### config.mk
export PLATFORM = ihp-sg13g2
export DESIGN_NAME = load_store_unit
export DESIGN_NICKNAME = d
export VERILOG_FILES = /design/src/rtl/load_store_unit.sv
export SDC_FILE = /design/constraint.sdc
export NUM_CORES = 1
export LEC_CHECK = 0
export ABC_CLOCK_PERIOD_IN_PS = 5790
export BUFFER_PORTS_ARGS = -buffer_cell sg13g2_buf_2
export CAP_MARGIN = 15
export CORE_ASPECT_RATIO = 0.5
export CORE_MARGIN = 25
export CORE_UTILIZATION = 59
export CTS_CLUSTER_SIZE = 5
export DETAILED_ROUTE_END_ITERATION = 8
export PLACE_DENSITY = 0.95
export SLEW_MARGIN = 20
export SYNTH_ARGS = -nofsm -noshare
export SYNTH_HDL_FRONTEND = slang
export SYNTH_SLANG_ARGS = --single-unit
### constraint.sdc
create_clock -name clk -period 5.79 [get_ports clk]
set_input_delay 0.579 -clock clk [delete_from_list [all_inputs] [get_ports clk]]
set_output_delay 0.579 -clock clk [all_outputs]
set_load 0.1 [all_outputs]
### src/rtl/load_store_unit.sv
// load_store_unit: data-memory initiator; splits misaligned half/word accesses into byte accesses
// and reassembles load results into a one-cycle response.
module load_store_unit #(
    parameter int ADDRESS_WIDTH = 32,
    parameter int DATA_WIDTH    = 32,
    parameter int BYTE_WIDTH    = 8
) (
    input  logic                     clk,
    input  logic                     rst,
    input  logic                     req_valid,
    output logic                     req_ready,
    input  logic                     req_we,
    input  logic [ADDRESS_WIDTH-1:0] req_addr,
    input  logic [DATA_WIDTH-1:0]    req_wdata,
    input  logic [2:0]               req_funct3,
    output logic                     resp_valid,
    output logic [DATA_WIDTH-1:0]    resp_rdata,
    output logic                     resp_err,
    output logic [ADDRESS_WIDTH-1:0] mem_a,
    output logic                     mem_we,
    output logic [DATA_WIDTH-1:0]    mem_writedata,
    output logic [2:0]               mem_memcontrol,
    input  logic [DATA_WIDTH-1:0]    mem_readdata
);
    typedef enum logic [1:0] {IDLE, ACCESS, DONE} state_t;
    state_t                   state;
    logic                     we_q;
    logic [ADDRESS_WIDTH-1:0] addr_q;
    logic [DATA_WIDTH-1:0]    wdata_q;
    logic [2:0]               f3_q;
    logic [1:0]               idx;
    logic [DATA_WIDTH-1:0]    asm_q;
    logic                     legal;
    logic                     misal;
    logic                     in_acc;
    logic [1:0]               last_idx;
    logic [DATA_WIDTH-1:0]    asm_n;
    logic [DATA_WIDTH-1:0]    load_val;

    assign legal    = req_we ? (!req_funct3[2] && req_funct3[1:0] != 2'b11)
                             : (req_funct3[1:0] != 2'b11 && !(req_funct3[2] && req_funct3[1]));
    assign misal    = (f3_q[1:0] == 2'b01 && addr_q[0]) || (f3_q[1:0] == 2'b10 && addr_q[1:0] != 2'b00);
    assign last_idx = f3_q[0] ? 2'd1 : 2'd3;
    assign in_acc   = state == ACCESS;

    always_comb begin
        asm_n = asm_q;
        asm_n[idx*BYTE_WIDTH +: BYTE_WIDTH] = mem_readdata[BYTE_WIDTH-1:0];
    end

    assign load_val = f3_q[1] ? asm_n
                    : f3_q[2] ? {{(DATA_WIDTH-16){1'b0}}, asm_n[15:0]}
                    : {{(DATA_WIDTH-16){asm_n[15]}}, asm_n[15:0]};

    assign req_ready      = state == IDLE;
    assign resp_valid     = state == DONE;
    assign mem_we         = in_acc && we_q;
    assign mem_a          = !in_acc ? '0 : misal ? addr_q + ADDRESS_WIDTH'(idx) : addr_q;
    assign mem_memcontrol = !in_acc ? 3'b010 : !misal ? f3_q : we_q ? 3'b000 : 3'b100;
    // split accesses carry one byte on the low lane only
    assign mem_writedata  = !in_acc ? '0
                          : misal ? DATA_WIDTH'(wdata_q[idx*BYTE_WIDTH +: BYTE_WIDTH]) : wdata_q;

    always_ff @(posedge clk or posedge rst) begin
        if (rst) begin
            state      <= IDLE;
            we_q       <= 1'b0;
            addr_q     <= '0;
            wdata_q    <= '0;
            f3_q       <= '0;
            idx        <= '0;
            asm_q      <= '0;
            resp_rdata <= '0;
            resp_err   <= 1'b0;
        end else begin
            case (state)
                IDLE: if (req_valid) begin
                    we_q       <= req_we;
                    addr_q     <= req_addr;
                    wdata_q    <= req_wdata;
                    f3_q       <= req_funct3;
                    idx        <= '0;
                    asm_q      <= '0;
                    resp_rdata <= '0;
                    resp_err   <= !legal;
                    state      <= legal ? ACCESS : DONE;
                end
                ACCESS: if (!misal) begin
                    resp_rdata <= we_q ? '0 : mem_readdata;
                    state      <= DONE;
                end else begin
                    asm_q <= asm_n;
                    idx   <= idx + 2'd1;
                    if (idx == last_idx) begin
                        resp_rdata <= we_q ? '0 : load_val;
                        state      <= DONE;
                    end
                end
                DONE: begin
                    resp_rdata <= '0;
                    resp_err   <= 1'b0;
                    state      <= IDLE;
                end
                default: state <= IDLE;
            endcase
        end
    end
endmodule

==> flow_results.xml, run 1 <==
<?xml version="1.0" encoding="UTF-8"?>
<metrics>
  <group name="timing">
    <metric name="grt_setup_unrepaired" unit="">false</metric>
    <metric name="clock.fmax" unit="GHz">0.359</metric>
    <metric name="min_period_over_period" unit="">0.481</metric>
    <metric name="totalNegativeSetupSlack" unit="ns">0</metric>
    <metric name="final-setup-viol-count" unit="">0</metric>
    <metric name="layout_min_cycle_time" unit="ns">2.79</metric>
    <metric name="measured_slew_at_the_worst_slew_check_pin" unit="ns">0.470</metric>
    <metric name="hold_violations" unit="">0</metric>
    <metric name="timing_max_transition_violations_final" unit="">0</metric>
    <metric name="fanout_violations" unit="">1</metric>
    <metric name="timing.slew.headroom" unit="">0.813</metric>
    <metric name="clock_skews" unit="ns">0.00915</metric>
  </group>
  <group name="grt">
    <metric name="maximum_number_of_pins_on_one_net_before_global_route_repair" unit="">17</metric>
    <metric name="track_usage" unit="">0.110</metric>
    <metric name="grt_pass1_vias" unit="">7187</metric>
    <metric name="globalRouteOverflowTotal" unit="">0</metric>
    <metric name="grt_antenna_before_repair" unit="">0</metric>
    <metric name="grt_first_pass_wirelength" unit="um">54500</metric>
  </group>
  <group name="critical_path">
    <metric name="cpMaxStageDelayCell" unit="">sg13g2_mux2_1</metric>
    <metric name="worst_setup_start_kind" unit="">register</metric>
    <metric name="crit_path_frequent_cell" unit="">sg13g2_buf_1</metric>
    <metric name="critical_path_capture_point_type" unit="">output pin</metric>
    <metric name="cp.buffers_inverters" unit="">4</metric>
    <metric name="worstPathRequired" unit="ns">5.21</metric>
    <metric name="setup.worst_path.class" unit="">reg2out</metric>
    <metric name="timing.critical_path.arrival" unit="ns">2.21</metric>
    <metric name="slowest_delay" unit="ns">0.21</metric>
    <metric name="critical_path_peak_fanout" unit="">8</metric>
    <metric name="crit_chain" unit="">buf_1 &gt; nand3b_1 &gt; a21oi_2 &gt; nor2_1 &gt; buf_1 &gt; buf_1 &gt; nor3_1 &gt; mux2_1 &gt; buf_2</metric>
    <metric name="timing.critical_path.max_delay_family" unit="">buffers and inverters</metric>
  </group>
  <group name="clocking">
    <metric name="clk_transition_reported_paths" unit="ns">0.02</metric>
    <metric name="tritoncts" unit="">done</metric>
    <metric name="clock_sinks" unit="">137</metric>
    <metric name="hold_buffers" unit="">0</metric>
    <metric name="cts.path.max_buffers" unit="">3</metric>
    <metric name="clock_latency" unit="ns">0.37</metric>
    <metric name="clockRootBuffer" unit="">sg13g2_buf_8</metric>
    <metric name="postCtsSetupBuffers" unit="">0</metric>
    <metric name="cts_inserted_buffers" unit="">49</metric>
    <metric name="ctsHtreeMaxLevel" unit="">5</metric>
    <metric name="cts-resized-gates" unit="">0</metric>
  </group>
  <group name="layout">
    <metric name="finalNetCount" unit="">1165</metric>
    <metric name="flow.area_growth_from_synthesis" unit="%">23.6</metric>
    <metric name="post_route_cells_drive_above_1_share" unit="">0.245</metric>
    <metric name="antenna_cells_inserted" unit="">0</metric>
    <metric name="sequential_cell_area" unit="sq um">6710</metric>
    <metric name="fillers" unit="">898</metric>
    <metric name="layout_commonest_cell" unit="">sg13g2_buf_2</metric>
    <metric name="most-common-layout-cells" unit="">205 x sg13g2_buf_2, 137 x sg13g2_dfrbpq_1, 113 x sg13g2_mux2_1</metric>
    <metric name="area_of_the_multi_input_gates" unit="sq um">6310</metric>
  </group>
  <group name="route">
    <metric name="ant_nets" unit="">0</metric>
    <metric name="metal3WireLength" unit="um">12800</metric>
    <metric name="drt_iter0_drc" unit="">737</metric>
    <metric name="vias_per_cell" unit="">6.93</metric>
    <metric name="routedLengthmetal2" unit="um">19700</metric>
    <metric name="detailroute.wirelength.metal4" unit="um">3720</metric>
    <metric name="finalWirelength" unit="um">36300</metric>
    <metric name="drt-wirelength-per-cell" unit="um">34.0</metric>
    <metric name="dr_pass1_iterations" unit="">5</metric>
    <metric name="num_vias" unit="">7410</metric>
    <metric name="drc" unit="">0</metric>
  </group>
  <group name="power">
    <metric name="overall_power" unit="mW">4.82</metric>
    <metric name="power_density" unit="nW/um^2">279</metric>
    <metric name="peak_supply_drop" unit="V">0.00266</metric>
    <metric name="total_leakage_power" unit="nW">508</metric>
  </group>
  <group name="synthesis">
    <metric name="synth_top_area_cell" unit="">sg13g2_dfrbpq_1</metric>
    <metric name="syn_nets" unit="">892</metric>
    <metric name="seq_area_frac_synth" unit="">0.481</metric>
    <metric name="postSynthCellCount" unit="">789</metric>
    <metric name="number_of_different_library_cells_in_the_post_synthesis_netlist" unit="">34</metric>
    <metric name="ys_ff_latch" unit="">137</metric>
    <metric name="synthesis.area" unit="sq um">14000</metric>
    <metric name="synth_warnings" unit="">1</metric>
    <metric name="synth_area_leaders" unit="">sg13g2_dfrbpq_1 48%, sg13g2_mux2_1 15%, sg13g2_a21o_1 4.7%</metric>
    <metric name="synth.avg_cell_area" unit="sq um">17.7</metric>
    <metric name="netlist.area_leader.share" unit="">0.481</metric>
  </group>
  <group name="die">
    <metric name="dieWidth" unit="um">268</metric>
    <metric name="tap-cell-count" unit="">0</metric>
    <metric name="pin_count" unit="">206</metric>
    <metric name="core-area" unit="sq um">23000</metric>
    <metric name="die-area" unit="sq um">42500</metric>
    <metric name="placement_rows" unit="">28</metric>
    <metric name="die_height" unit="um">159</metric>
    <metric name="initial_core_util" unit="">0.608</metric>
  </group>
  <group name="place">
    <metric name="portBuffers" unit="">205</metric>
    <metric name="dp_hpwl" unit="um">26800</metric>
    <metric name="gp_congestion" unit="">0.524</metric>
  </group>
  <group name="outcome">
    <metric name="run_status" unit="">finished with violations</metric>
    <metric name="violations" unit="">max-fanout violations</metric>
  </group>
  <group name="hold_path">
    <metric name="hold_path_class" unit="">reg2reg</metric>
  </group>
  <group name="job">
    <metric name="maxCapViolations" unit="">0</metric>
  </group>
</metrics>
[cell families after synthesis]
logic type      synth area share
compound gates             0.137
buf+inv                   0.0672
mux                        0.147
flops                      0.481
simple gates               0.157
xor+xnor                  0.0114
[report_power, final]
group / internal [mW] / total (mW) / switching (mW)
logic: 0.509 / 1.71 / 1.21
clock network: 0.823 / 1.18 / 0.360
registers: 1.73 / 1.92 / 0.188
total: 3.06 / 4.82 / 1.75
[worst register-to-register path, delay by kind of cell (launching register included)]
kind	cells	stage delay (ns)
AND/OR/NAND/NOR	2	0.39
AO/OA/AOI/OAI	3	0.55
buffers and inverters	5	0.97
flip-flops	1	0.20
[flip-flops by register name (all words and copies together), names as in the netlist]
signal and flops:
asm_q 32, addr_q 32, state 2, resp_rdata 32
f3_q 3, we_q 1, wdata_q 32, idx 2
resp_err 1
[synthesized netlist by cell type]
cell type / n
sg13g2_nor2_1: 36
sg13g2_nand3_1: 26
sg13g2_nand2_1: 69
sg13g2_nor2_2: 1
sg13g2_a21o_1: 52
sg13g2_a21oi_1: 27
sg13g2_nand4_1: 6
sg13g2_xnor2_1: 4
sg13g2_or3_1: 9
sg13g2_nor3_1: 35
sg13g2_buf_1: 38
sg13g2_buf_16: 1
sg13g2_a22oi_1: 12
sg13g2_xor2_1: 7
sg13g2_buf_4: 7
sg13g2_nor4_1: 4
sg13g2_and3_1: 3
sg13g2_mux2_1: 113
sg13g2_nand2b_1: 5
sg13g2_nor2b_1: 7
sg13g2_o21ai_1: 66
sg13g2_dfrbpq_1: 137
sg13g2_buf_8: 7
sg13g2_inv_1: 26
sg13g2_nor3_2: 2
sg13g2_or2_1: 2
sg13g2_a21oi_2: 4
sg13g2_and2_1: 38
sg13g2_or4_1: 3
sg13g2_nor2b_2: 1
sg13g2_a221oi_1: 15
sg13g2_and4_1: 1
sg13g2_buf_2: 23
sg13g2_nand3b_1: 2
[per-stage QoR]
stage               cells   util  area, sq um  setup WS (ns)  hold WS (ns)
floorplan             789      -        14000           2.66         0.262
detailed placement   1011  0.684        15700           3.41         0.282
CTS                  1069  0.751        17200           2.99         0.291
global route         1069  0.751        17200           2.84         0.308
global placement     1011  0.684        15700           3.57         0.272
finish               1069  0.751        17200           3.00         0.285
[metal layers]
layer   vias to the layer above  GRT usage  share of wire
Metal5                        -          0         0.0014
Metal4                        6     0.0184           0.10
Metal3                      496      0.138           0.35
Metal2                     3488      0.304           0.54
Metal1                     3420          -              -
[final cells by class]
cell class	count	share of cell area
Sequential cell	137	0.389
Multi-Input combinational cell	550	0.366
Timing Repair Buffer	298	0.147
Clock buffer	49	0.0872
Inverter	26	0.00820
Clock inverter	9	0.00284
[path summary, 6_finish.rpt]
| path | start | to | slack (ns) | cells after the start |
|---|---|---|---|---|
| max in group asynchronous | rst | addr_q[10]$_DFFE_PP0P_ | 4.28 | 6 |
| hold / removal | asm_q[12]$_DFFE_PP0P_ | asm_q[12]$_DFFE_PP0P_ | 0.28 | 2 |
| setup reg to reg | f3_q[1]$_DFFE_PP0P_ | resp_rdata[2]$_DFFE_PP0P_ | 3.56 | 10 |
| hold reg to reg | asm_q[12]$_DFFE_PP0P_ | asm_q[12]$_DFFE_PP0P_ | 0.28 | 2 |
| setup / recovery | addr_q[0]$_DFFE_PP0P_ | mem_a[21] | 3.00 | 9 |
| min in group asynchronous | rst | asm_q[31]$_DFFE_PP0P_ | 0.57 | 2 |
Power figures use the tool's default switching activity.
==> run 2: changes to the inputs <==
ABC_CLOCK_PERIOD_IN_PS = 2400   (was 5790)
CORE_UTILIZATION = 50   (was 59)
PLACE_DENSITY = 0.88   (was 0.95)
clock period = 2.4 ns   (was 5.79 ns; I/O delays follow)
==> flow_results.xml, run 2 (same netlist as run 1, synthesis figures left out) <==
<?xml version="1.0" encoding="UTF-8"?>
<metrics>
  <group name="clocking">
    <metric name="clockRootBuffer" unit="">sg13g2_buf_8</metric>
    <metric name="clk_transition_reported_paths" unit="ns">0.03</metric>
    <metric name="clock_latency" unit="ns">0.37</metric>
    <metric name="cts.path.max_buffers" unit="">3</metric>
    <metric name="hold_buffers" unit="">0</metric>
    <metric name="cts_inserted_buffers" unit="">49</metric>
    <metric name="clock_sinks" unit="">137</metric>
    <metric name="tritoncts" unit="">done</metric>
    <metric name="ctsHtreeMaxLevel" unit="">5</metric>
  </group>
  <group name="timing">
    <metric name="hold_violations" unit="">0</metric>
    <metric name="timing.slew.headroom" unit="">0.827</metric>
    <metric name="final-setup-viol-count" unit="">0</metric>
    <metric name="fin_worst_hold_slack" unit="ns">0.0471</metric>
    <metric name="timing_max_transition_violations_final" unit="">0</metric>
    <metric name="clock_skews" unit="ns">0.0148</metric>
    <metric name="worst_slack" unit="ns">0.123</metric>
    <metric name="min_period_over_period" unit="">0.949</metric>
    <metric name="layout_min_cycle_time" unit="ns">2.28</metric>
    <metric name="clock.fmax" unit="GHz">0.439</metric>
    <metric name="fanout_violations" unit="">1</metric>
    <metric name="measured_slew_at_the_worst_slew_check_pin" unit="ns">0.433</metric>
  </group>
  <group name="die">
    <metric name="placement_rows" unit="">30</metric>
    <metric name="initial_core_util" unit="">0.522</metric>
    <metric name="tap-cell-count" unit="">0</metric>
    <metric name="dieWidth" unit="um">286</metric>
    <metric name="core-area" unit="sq um">26700</metric>
    <metric name="pin_count" unit="">206</metric>
    <metric name="die_height" unit="um">168</metric>
    <metric name="die-area" unit="sq um">48100</metric>
  </group>
  <group name="power">
    <metric name="power_density" unit="nW/um^2">665</metric>
    <metric name="share_seq_of_total_power" unit="">0.401</metric>
    <metric name="overall_power" unit="mW">11.6</metric>
    <metric name="internal_power" unit="mW">7.39</metric>
    <metric name="p_comb_frac" unit="">0.355</metric>
    <metric name="netSwitchingPower" unit="mW">4.16</metric>
    <metric name="total_leakage_power" unit="nW">724</metric>
    <metric name="netSwitchingFraction" unit="">0.360</metric>
    <metric name="share_clk_of_total_power" unit="">0.244</metric>
    <metric name="peak_supply_drop" unit="V">0.0122</metric>
  </group>
  <group name="layout">
    <metric name="antenna_cells_inserted" unit="">0</metric>
    <metric name="post_route_cells_drive_above_1_share" unit="">0.250</metric>
    <metric name="most-common-layout-cells" unit="">207 x sg13g2_buf_2, 137 x sg13g2_dfrbpq_1, 113 x sg13g2_mux2_1</metric>
    <metric name="flow.area_growth_from_synthesis" unit="%">24.4</metric>
    <metric name="final_cell_count_no_fill" unit="">1080</metric>
    <metric name="finalNetCount" unit="">1176</metric>
    <metric name="post-route-util" unit="">0.650</metric>
    <metric name="layout_commonest_cell" unit="">sg13g2_buf_2</metric>
  </group>
  <group name="route">
    <metric name="drt-wirelength-per-cell" unit="um">32.3</metric>
    <metric name="vias_per_cell" unit="">6.54</metric>
    <metric name="dr_pass1_iterations" unit="">5</metric>
    <metric name="ant_nets" unit="">0</metric>
    <metric name="finalWirelength" unit="um">34900</metric>
    <metric name="drt_iter0_drc" unit="">519</metric>
    <metric name="num_vias" unit="">7063</metric>
    <metric name="drc" unit="">0</metric>
  </group>
  <group name="place">
    <metric name="portBuffers" unit="">205</metric>
    <metric name="dp_hpwl" unit="um">27300</metric>
    <metric name="dpl.cell_count" unit="">1013</metric>
    <metric name="worst_slack_after_detailed_placement" unit="ns">0.471</metric>
    <metric name="gp_congestion" unit="">0.514</metric>
  </group>
  <group name="hold_path">
    <metric name="hold_path_class" unit="">in2reg</metric>
    <metric name="cell_depth_of_the_worst_min_delay_path" unit="">3</metric>
  </group>
  <group name="grt">
    <metric name="track_usage" unit="">0.0933</metric>
    <metric name="grt_pass1_vias" unit="">7083</metric>
    <metric name="grt_antenna_before_repair" unit="">0</metric>
    <metric name="globalRouteOverflowTotal" unit="">0</metric>
    <metric name="maximum_number_of_pins_on_one_net_before_global_route_repair" unit="">17</metric>
    <metric name="grt_first_pass_wirelength" unit="um">52200</metric>
  </group>
  <group name="critical_path">
    <metric name="critical_path_capture_point_type" unit="">output pin</metric>
    <metric name="worstPathRequired" unit="ns">2.16</metric>
    <metric name="worst_setup_start_kind" unit="">register</metric>
    <metric name="setup.worst_path.class" unit="">reg2out</metric>
    <metric name="timing.critical_path.arrival" unit="ns">2.04</metric>
    <metric name="critical_path_peak_fanout" unit="">8</metric>
    <metric name="ff2ff_path_depth" unit="">9</metric>
  </group>
  <group name="outcome">
    <metric name="violations" unit="">max-fanout violations</metric>
    <metric name="run_status" unit="">finished with violations</metric>
  </group>
  <group name="job">
    <metric name="maxCapViolations" unit="">0</metric>
  </group>
</metrics>
-- run 2: critical path, cell delays in order, from the launching register on --
cell,delay [ns]
sg13g2_dfrbpq_1,0.23
sg13g2_buf_1,0.15
sg13g2_nand3b_1,0.17
sg13g2_a21oi_2,0.17
sg13g2_nor2_2,0.12
sg13g2_buf_4,0.12
sg13g2_buf_1,0.15
sg13g2_nor3_1,0.17
sg13g2_mux2_1,0.19
sg13g2_buf_2,0.19
-- run 2: worst paths after layout --
kind                       slack (ns)                   from                       to
setup / recovery                 0.12  addr_q[0]$_DFFE_PP0P_                mem_a[30]
hold / removal                   0.05           req_addr[22]   addr_q[22]$_DFFE_PP0P_
setup reg to reg                 0.35  addr_q[0]$_DFFE_PP0P_    asm_q[10]$_DFFE_PP0P_
hold reg to reg                  0.30  asm_q[14]$_DFFE_PP0P_    asm_q[14]$_DFFE_PP0P_
max in group asynchronous        1.54                    rst   addr_q[13]$_DFFE_PP0P_
min in group asynchronous        0.14                    rst  wdata_q[24]$_DFFE_PP0P_
-- run 2: power groups by stage --
stage	clock network (mW)	logic, mW	registers [mW]
after floorplan	0	2.97	4.92
after global placement	0	3.98	4.60
after detailed placement	0	4.05	4.64
after CTS	2.83	4.08	4.62
after global routing	2.95	4.36	4.71
final	2.82	4.10	4.63
-- run 2: what timing repair did --
action / in CTS / in global routing
resized for setup: 0 / 3
setup buffers: 0 / 9
setup endpoints to repair: 0 / 17
-- run 2: per-stage QoR --
step           TNS (ns)  cell area, sq um
3_3_place_gp          0             15700
3_5_place_dp          0             15700
2_1_floorplan         0             14000
4_1_cts               0             17300
6_report              0             17400
5_1_grt         -0.0174             17400
-- run 2: cell type report --
class / count / area [sq um]
flip-flops and latches: 137 / 6710
clock buffers: 49 / 1500
multi-input cells: 550 / 6330
inverters: 26 / 143
fillers: 1251 / 9360
repair buffers: 309 / 2630
clock inverters: 9 / 49.0
-- run 2: per-layer routing --
| layer | GRT usage | routed length (um) | part of all wire |
|---|---|---|---|
| Metal2 | 0.266 | 20500 | 0.59 |
| Metal3 | 0.119 | 12300 | 0.35 |
| Metal5 | 0 | 29 | 0.00083 |
| Metal4 | 0.00473 | 2040 | 0.058 |
==> run 3: changes to the inputs <==
ABC_AREA = 1   (was default)
CORE_UTILIZATION = 49   (was 50)
==> flow_results.xml, run 3 <==
<?xml version="1.0" encoding="UTF-8"?>
<metrics>
  <group name="grt">
    <metric name="maximum_number_of_pins_on_one_net_before_global_route_repair" unit="">17</metric>
    <metric name="grt_antenna_before_repair" unit="">0</metric>
    <metric name="grt_pass1_vias" unit="">7270</metric>
    <metric name="grt_first_pass_wirelength" unit="um">54500</metric>
    <metric name="globalRouteOverflowTotal" unit="">0</metric>
    <metric name="track_usage" unit="">0.105</metric>
  </group>
  <group name="power">
    <metric name="netSwitchingFraction" unit="">0.375</metric>
    <metric name="internal_power" unit="mW">7.78</metric>
    <metric name="power_density" unit="nW/um^2">691</metric>
    <metric name="share_seq_of_total_power" unit="">0.374</metric>
    <metric name="p_comb_frac" unit="">0.397</metric>
    <metric name="total_leakage_power" unit="nW">630</metric>
    <metric name="share_clk_of_total_power" unit="">0.229</metric>
    <metric name="peak_supply_drop" unit="V">0.0294</metric>
    <metric name="netSwitchingPower" unit="mW">4.68</metric>
  </group>
  <group name="timing">
    <metric name="clock.fmax" unit="GHz">0.359</metric>
    <metric name="worst_slack" unit="ns">-0.387</metric>
    <metric name="totalNegativeSetupSlack" unit="ns">-5.32</metric>
    <metric name="timing.slew.headroom" unit="">0.796</metric>
    <metric name="timing_max_transition_violations_final" unit="">0</metric>
    <metric name="min_period_over_period" unit="">1.16</metric>
    <metric name="fanout_violations" unit="">1</metric>
    <metric name="final-setup-viol-count" unit="">19</metric>
    <metric name="measured_slew_at_the_worst_slew_check_pin" unit="ns">0.511</metric>
    <metric name="clock_skews" unit="ns">0.00552</metric>
    <metric name="layout_min_cycle_time" unit="ns">2.79</metric>
    <metric name="grt_setup_unrepaired" unit="">true</metric>
    <metric name="hold_violations" unit="">0</metric>
  </group>
  <group name="layout">
    <metric name="layout_commonest_cell" unit="">sg13g2_buf_2</metric>
    <metric name="post_route_cells_drive_above_1_share" unit="">0.289</metric>
    <metric name="finalNetCount" unit="">1265</metric>
    <metric name="final_cell_count_no_fill" unit="">1169</metric>
    <metric name="antenna_cells_inserted" unit="">0</metric>
    <metric name="flow.area_growth_from_synthesis" unit="%">40.1</metric>
    <metric name="fin_area" unit="sq um">18000</metric>
    <metric name="fillers" unit="">973</metric>
    <metric name="most-common-layout-cells" unit="">182 x sg13g2_buf_2, 133 x sg13g2_dfrbpq_1, 126 x sg13g2_buf_1</metric>
  </group>
  <group name="critical_path">
    <metric name="cpMaxStageDelayCell" unit="">sg13g2_dfrbpq_1</metric>
    <metric name="timing.critical_path.arrival" unit="ns">2.55</metric>
    <metric name="crit_path_frequent_cell" unit="">sg13g2_nor3_2</metric>
    <metric name="worstPathRequired" unit="ns">2.16</metric>
    <metric name="slowest_delay" unit="ns">0.20</metric>
    <metric name="critical_path_peak_fanout" unit="">4</metric>
    <metric name="worst_setup_start_kind" unit="">register</metric>
    <metric name="cp.buffers_inverters" unit="">4</metric>
    <metric name="critical_path_capture_point_type" unit="">output pin</metric>
    <metric name="timing.critical_path.max_delay_family" unit="">simple AND/OR/NAND/NOR gates</metric>
    <metric name="crit_chain" unit="">xnor2_1 &gt; nor2_2 &gt; nand3_1 &gt; nor3_2 &gt; nand4_1 &gt; nor3_2 &gt; nand4_1 &gt; buf_2 &gt; nor3_2 &gt; nand3_1 &gt; buf_4 &gt; nor3_2 &gt; buf_8 &gt; nand2_2 &gt; nand2b_2 &gt; nor2b_2 &gt; buf_16</metric>
    <metric name="setup.worst_path.class" unit="">reg2out</metric>
  </group>
  <group name="route">
    <metric name="dr_pass1_iterations" unit="">5</metric>
    <metric name="num_vias" unit="">7631</metric>
    <metric name="drt_iter0_drc" unit="">748</metric>
    <metric name="drt-wirelength-per-cell" unit="um">32.7</metric>
    <metric name="ant_nets" unit="">0</metric>
    <metric name="vias_per_cell" unit="">6.53</metric>
    <metric name="finalWirelength" unit="um">38200</metric>
    <metric name="drc" unit="">0</metric>
  </group>
  <group name="clocking">
    <metric name="ctsHtreeMaxLevel" unit="">5</metric>
    <metric name="cts.path.max_buffers" unit="">3</metric>
    <metric name="clk_transition_reported_paths" unit="ns">0.03</metric>
    <metric name="clockRootBuffer" unit="">sg13g2_buf_8</metric>
    <metric name="clock_sinks" unit="">137</metric>
    <metric name="hold_buffers" unit="">0</metric>
    <metric name="clock_latency" unit="ns">0.37</metric>
    <metric name="cts_inserted_buffers" unit="">49</metric>
    <metric name="tritoncts" unit="">done</metric>
  </group>
  <group name="job">
    <metric name="maxCapViolations" unit="">0</metric>
  </group>
  <group name="synthesis">
    <metric name="postSynthCellCount" unit="">818</metric>
    <metric name="synthesis.area" unit="sq um">12900</metric>
    <metric name="syn_nets" unit="">921</metric>
    <metric name="synth_area_leaders" unit="">sg13g2_dfrbpq_1 52%, sg13g2_mux2_1 8.2%, sg13g2_o21ai_1 7.8%</metric>
    <metric name="netlist_top_cells_count" unit="">137 x sg13g2_dfrbpq_1, 115 x sg13g2_nand2_1, 110 x sg13g2_o21ai_1, 81 x sg13g2_inv_1, 79 x sg13g2_nor2_1</metric>
    <metric name="netlist.area_leader.share" unit="">0.522</metric>
    <metric name="seq_area_frac_synth" unit="">0.522</metric>
    <metric name="synth_top_area_cell" unit="">sg13g2_dfrbpq_1</metric>
    <metric name="postSynth.topFlopCell" unit="">sg13g2_dfrbpq_1</metric>
    <metric name="ys_ff_latch" unit="">137</metric>
    <metric name="synth_warnings" unit="">1</metric>
    <metric name="synth.avg_cell_area" unit="sq um">15.7</metric>
    <metric name="number_of_different_library_cells_in_the_post_synthesis_netlist" unit="">27</metric>
    <metric name="synthMostInstantiatedCell" unit="">sg13g2_dfrbpq_1</metric>
  </group>
  <group name="die">
    <metric name="tap-cell-count" unit="">0</metric>
    <metric name="dieWidth" unit="um">279</metric>
    <metric name="die_height" unit="um">165</metric>
    <metric name="initial_core_util" unit="">0.513</metric>
    <metric name="core-area" unit="sq um">25000</metric>
    <metric name="pin_count" unit="">206</metric>
    <metric name="die-area" unit="sq um">45900</metric>
    <metric name="placement_rows" unit="">29</metric>
  </group>
  <group name="outcome">
    <metric name="violations" unit="">max-fanout violations, negative setup slack</metric>
    <metric name="run_status" unit="">finished with violations</metric>
  </group>
  <group name="place">
    <metric name="dp_hpwl" unit="um">27700</metric>
    <metric name="portBuffers" unit="">205</metric>
    <metric name="dpl.cell_count" unit="">1072</metric>
    <metric name="gp_congestion" unit="">0.515</metric>
    <metric name="post_dp_cell_area" unit="sq um">15800</metric>
  </group>
  <group name="hold_path">
    <metric name="hold_path_class" unit="">in2reg</metric>
  </group>
</metrics>
[run 3: cell count changes in the layout (fill, tap and decap cells not counted), sizes merged, moves of 7 or more]
cell	delta
o21ai	+44
inv	+55
nand2	+48
a21o	-50
nor2	+43
or3	-9
mux2	-55
a221oi	-15
nor2b	+25
xor2	-7
a22oi	+21
a21oi	+15
buf	+34
and2	-38
[run 3: stage by stage]
step           worst slack, ns   util  power (mW)  hold slack [ns]
3_5_place_dp            -0.247  0.631        9.33            0.282
5_1_grt                 -0.621  0.719        12.9           0.0382
6_report                -0.387  0.719        12.5           0.0566
4_1_cts                 -0.408  0.705        12.3           0.0395
2_1_floorplan           -0.264      -        7.90            0.271
3_3_place_gp         -0.000710  0.631        9.18            0.278
[run 3: layer usage]
| metal | vias to the layer above | track usage | wire length (um) |
|---|---|---|---|
| Metal5 | - | 0 | 32 |
| Metal4 | 4 | 0.0154 | 4130 |
| Metal3 | 500 | 0.128 | 12900 |
| Metal2 | 3586 | 0.298 | 21200 |
| Metal1 | 3541 | - | - |
[run 3: power by group through the flow]
stage / Combinational [mW] / Clock [mW] / Sequential (mW)
5_1_grt: 5.21 / 2.97 / 4.73
6_report: 4.94 / 2.86 / 4.66
2_1_floorplan: 2.84 / 0 / 5.06
3_5_place_dp: 4.70 / 0 / 4.64
3_3_place_gp: 4.58 / 0 / 4.60
4_1_cts: 4.80 / 2.84 / 4.62
[run 3: kinds of logic (layout without fill, tap and decap cells)]
family / after synthesis / count (layout) / share of synthesized area
AO/OA/AOI/OAI: 191 / 191 / 0.140
XOR/XNOR: 1 / 1 / 0.00113
buffers and inverters: 131 / 482 / 0.0645
flip-flops: 137 / 137 / 0.522
multiplexers: 58 / 58 / 0.0818
AND/OR/NAND/NOR: 300 / 300 / 0.191
[run 3: layout make-up]
type,instances,area [sq um],share of cell area
Sequential cell,137,6720,0.373
Multi-Input combinational cell,550,5580,0.310
Timing Repair Buffer,343,3700,0.205
Clock buffer,49,1500,0.0835
Inverter,81,461,0.0256
Clock inverter,9,49.0,0.00272
[run 3: path summary, 6_finish.rpt]
path	from	end	slack, ns	cells after the start
setup / recovery	f3_q[0]$_DFFE_PP0P_	mem_a[31]	-0.39	17
hold reg to reg	resp_rdata[16]$_DFFE_PP0P_	resp_rdata[16]$_DFFE_PP0P_	0.28	2
max in group asynchronous	rst	asm_q[18]$_DFFE_PP0P_	1.52	5
setup reg to reg	f3_q[0]$_DFFE_PP0P_	resp_rdata[7]$_DFFE_PP0P_	0.15	14
min in group asynchronous	rst	addr_q[26]$_DFFE_PP0P_	0.30	3
hold / removal	req_addr[9]	addr_q[9]$_DFFE_PP0P_	0.06	3
[run 3: repair_timing]
action                                  CTS  global route
endpoints found under the setup margin   22            31
pin swaps                                20            32
gates cloned                              0             0
endpoints found under the hold margin     0             0
setup buffers                            23            17
gates resized for setup                  24            50
[run 3: worst reg2reg max path: cells and delay by family, from the launching register on]
kind | cells | stage delay [ns]
AOI/OAI and AO/OA | 3 | 0.32
DFF | 1 | 0.20
xor gates and xnor gates | 1 | 0.16
buffers and inverters | 6 | 0.84
and+or+nand+nor | 4 | 0.59
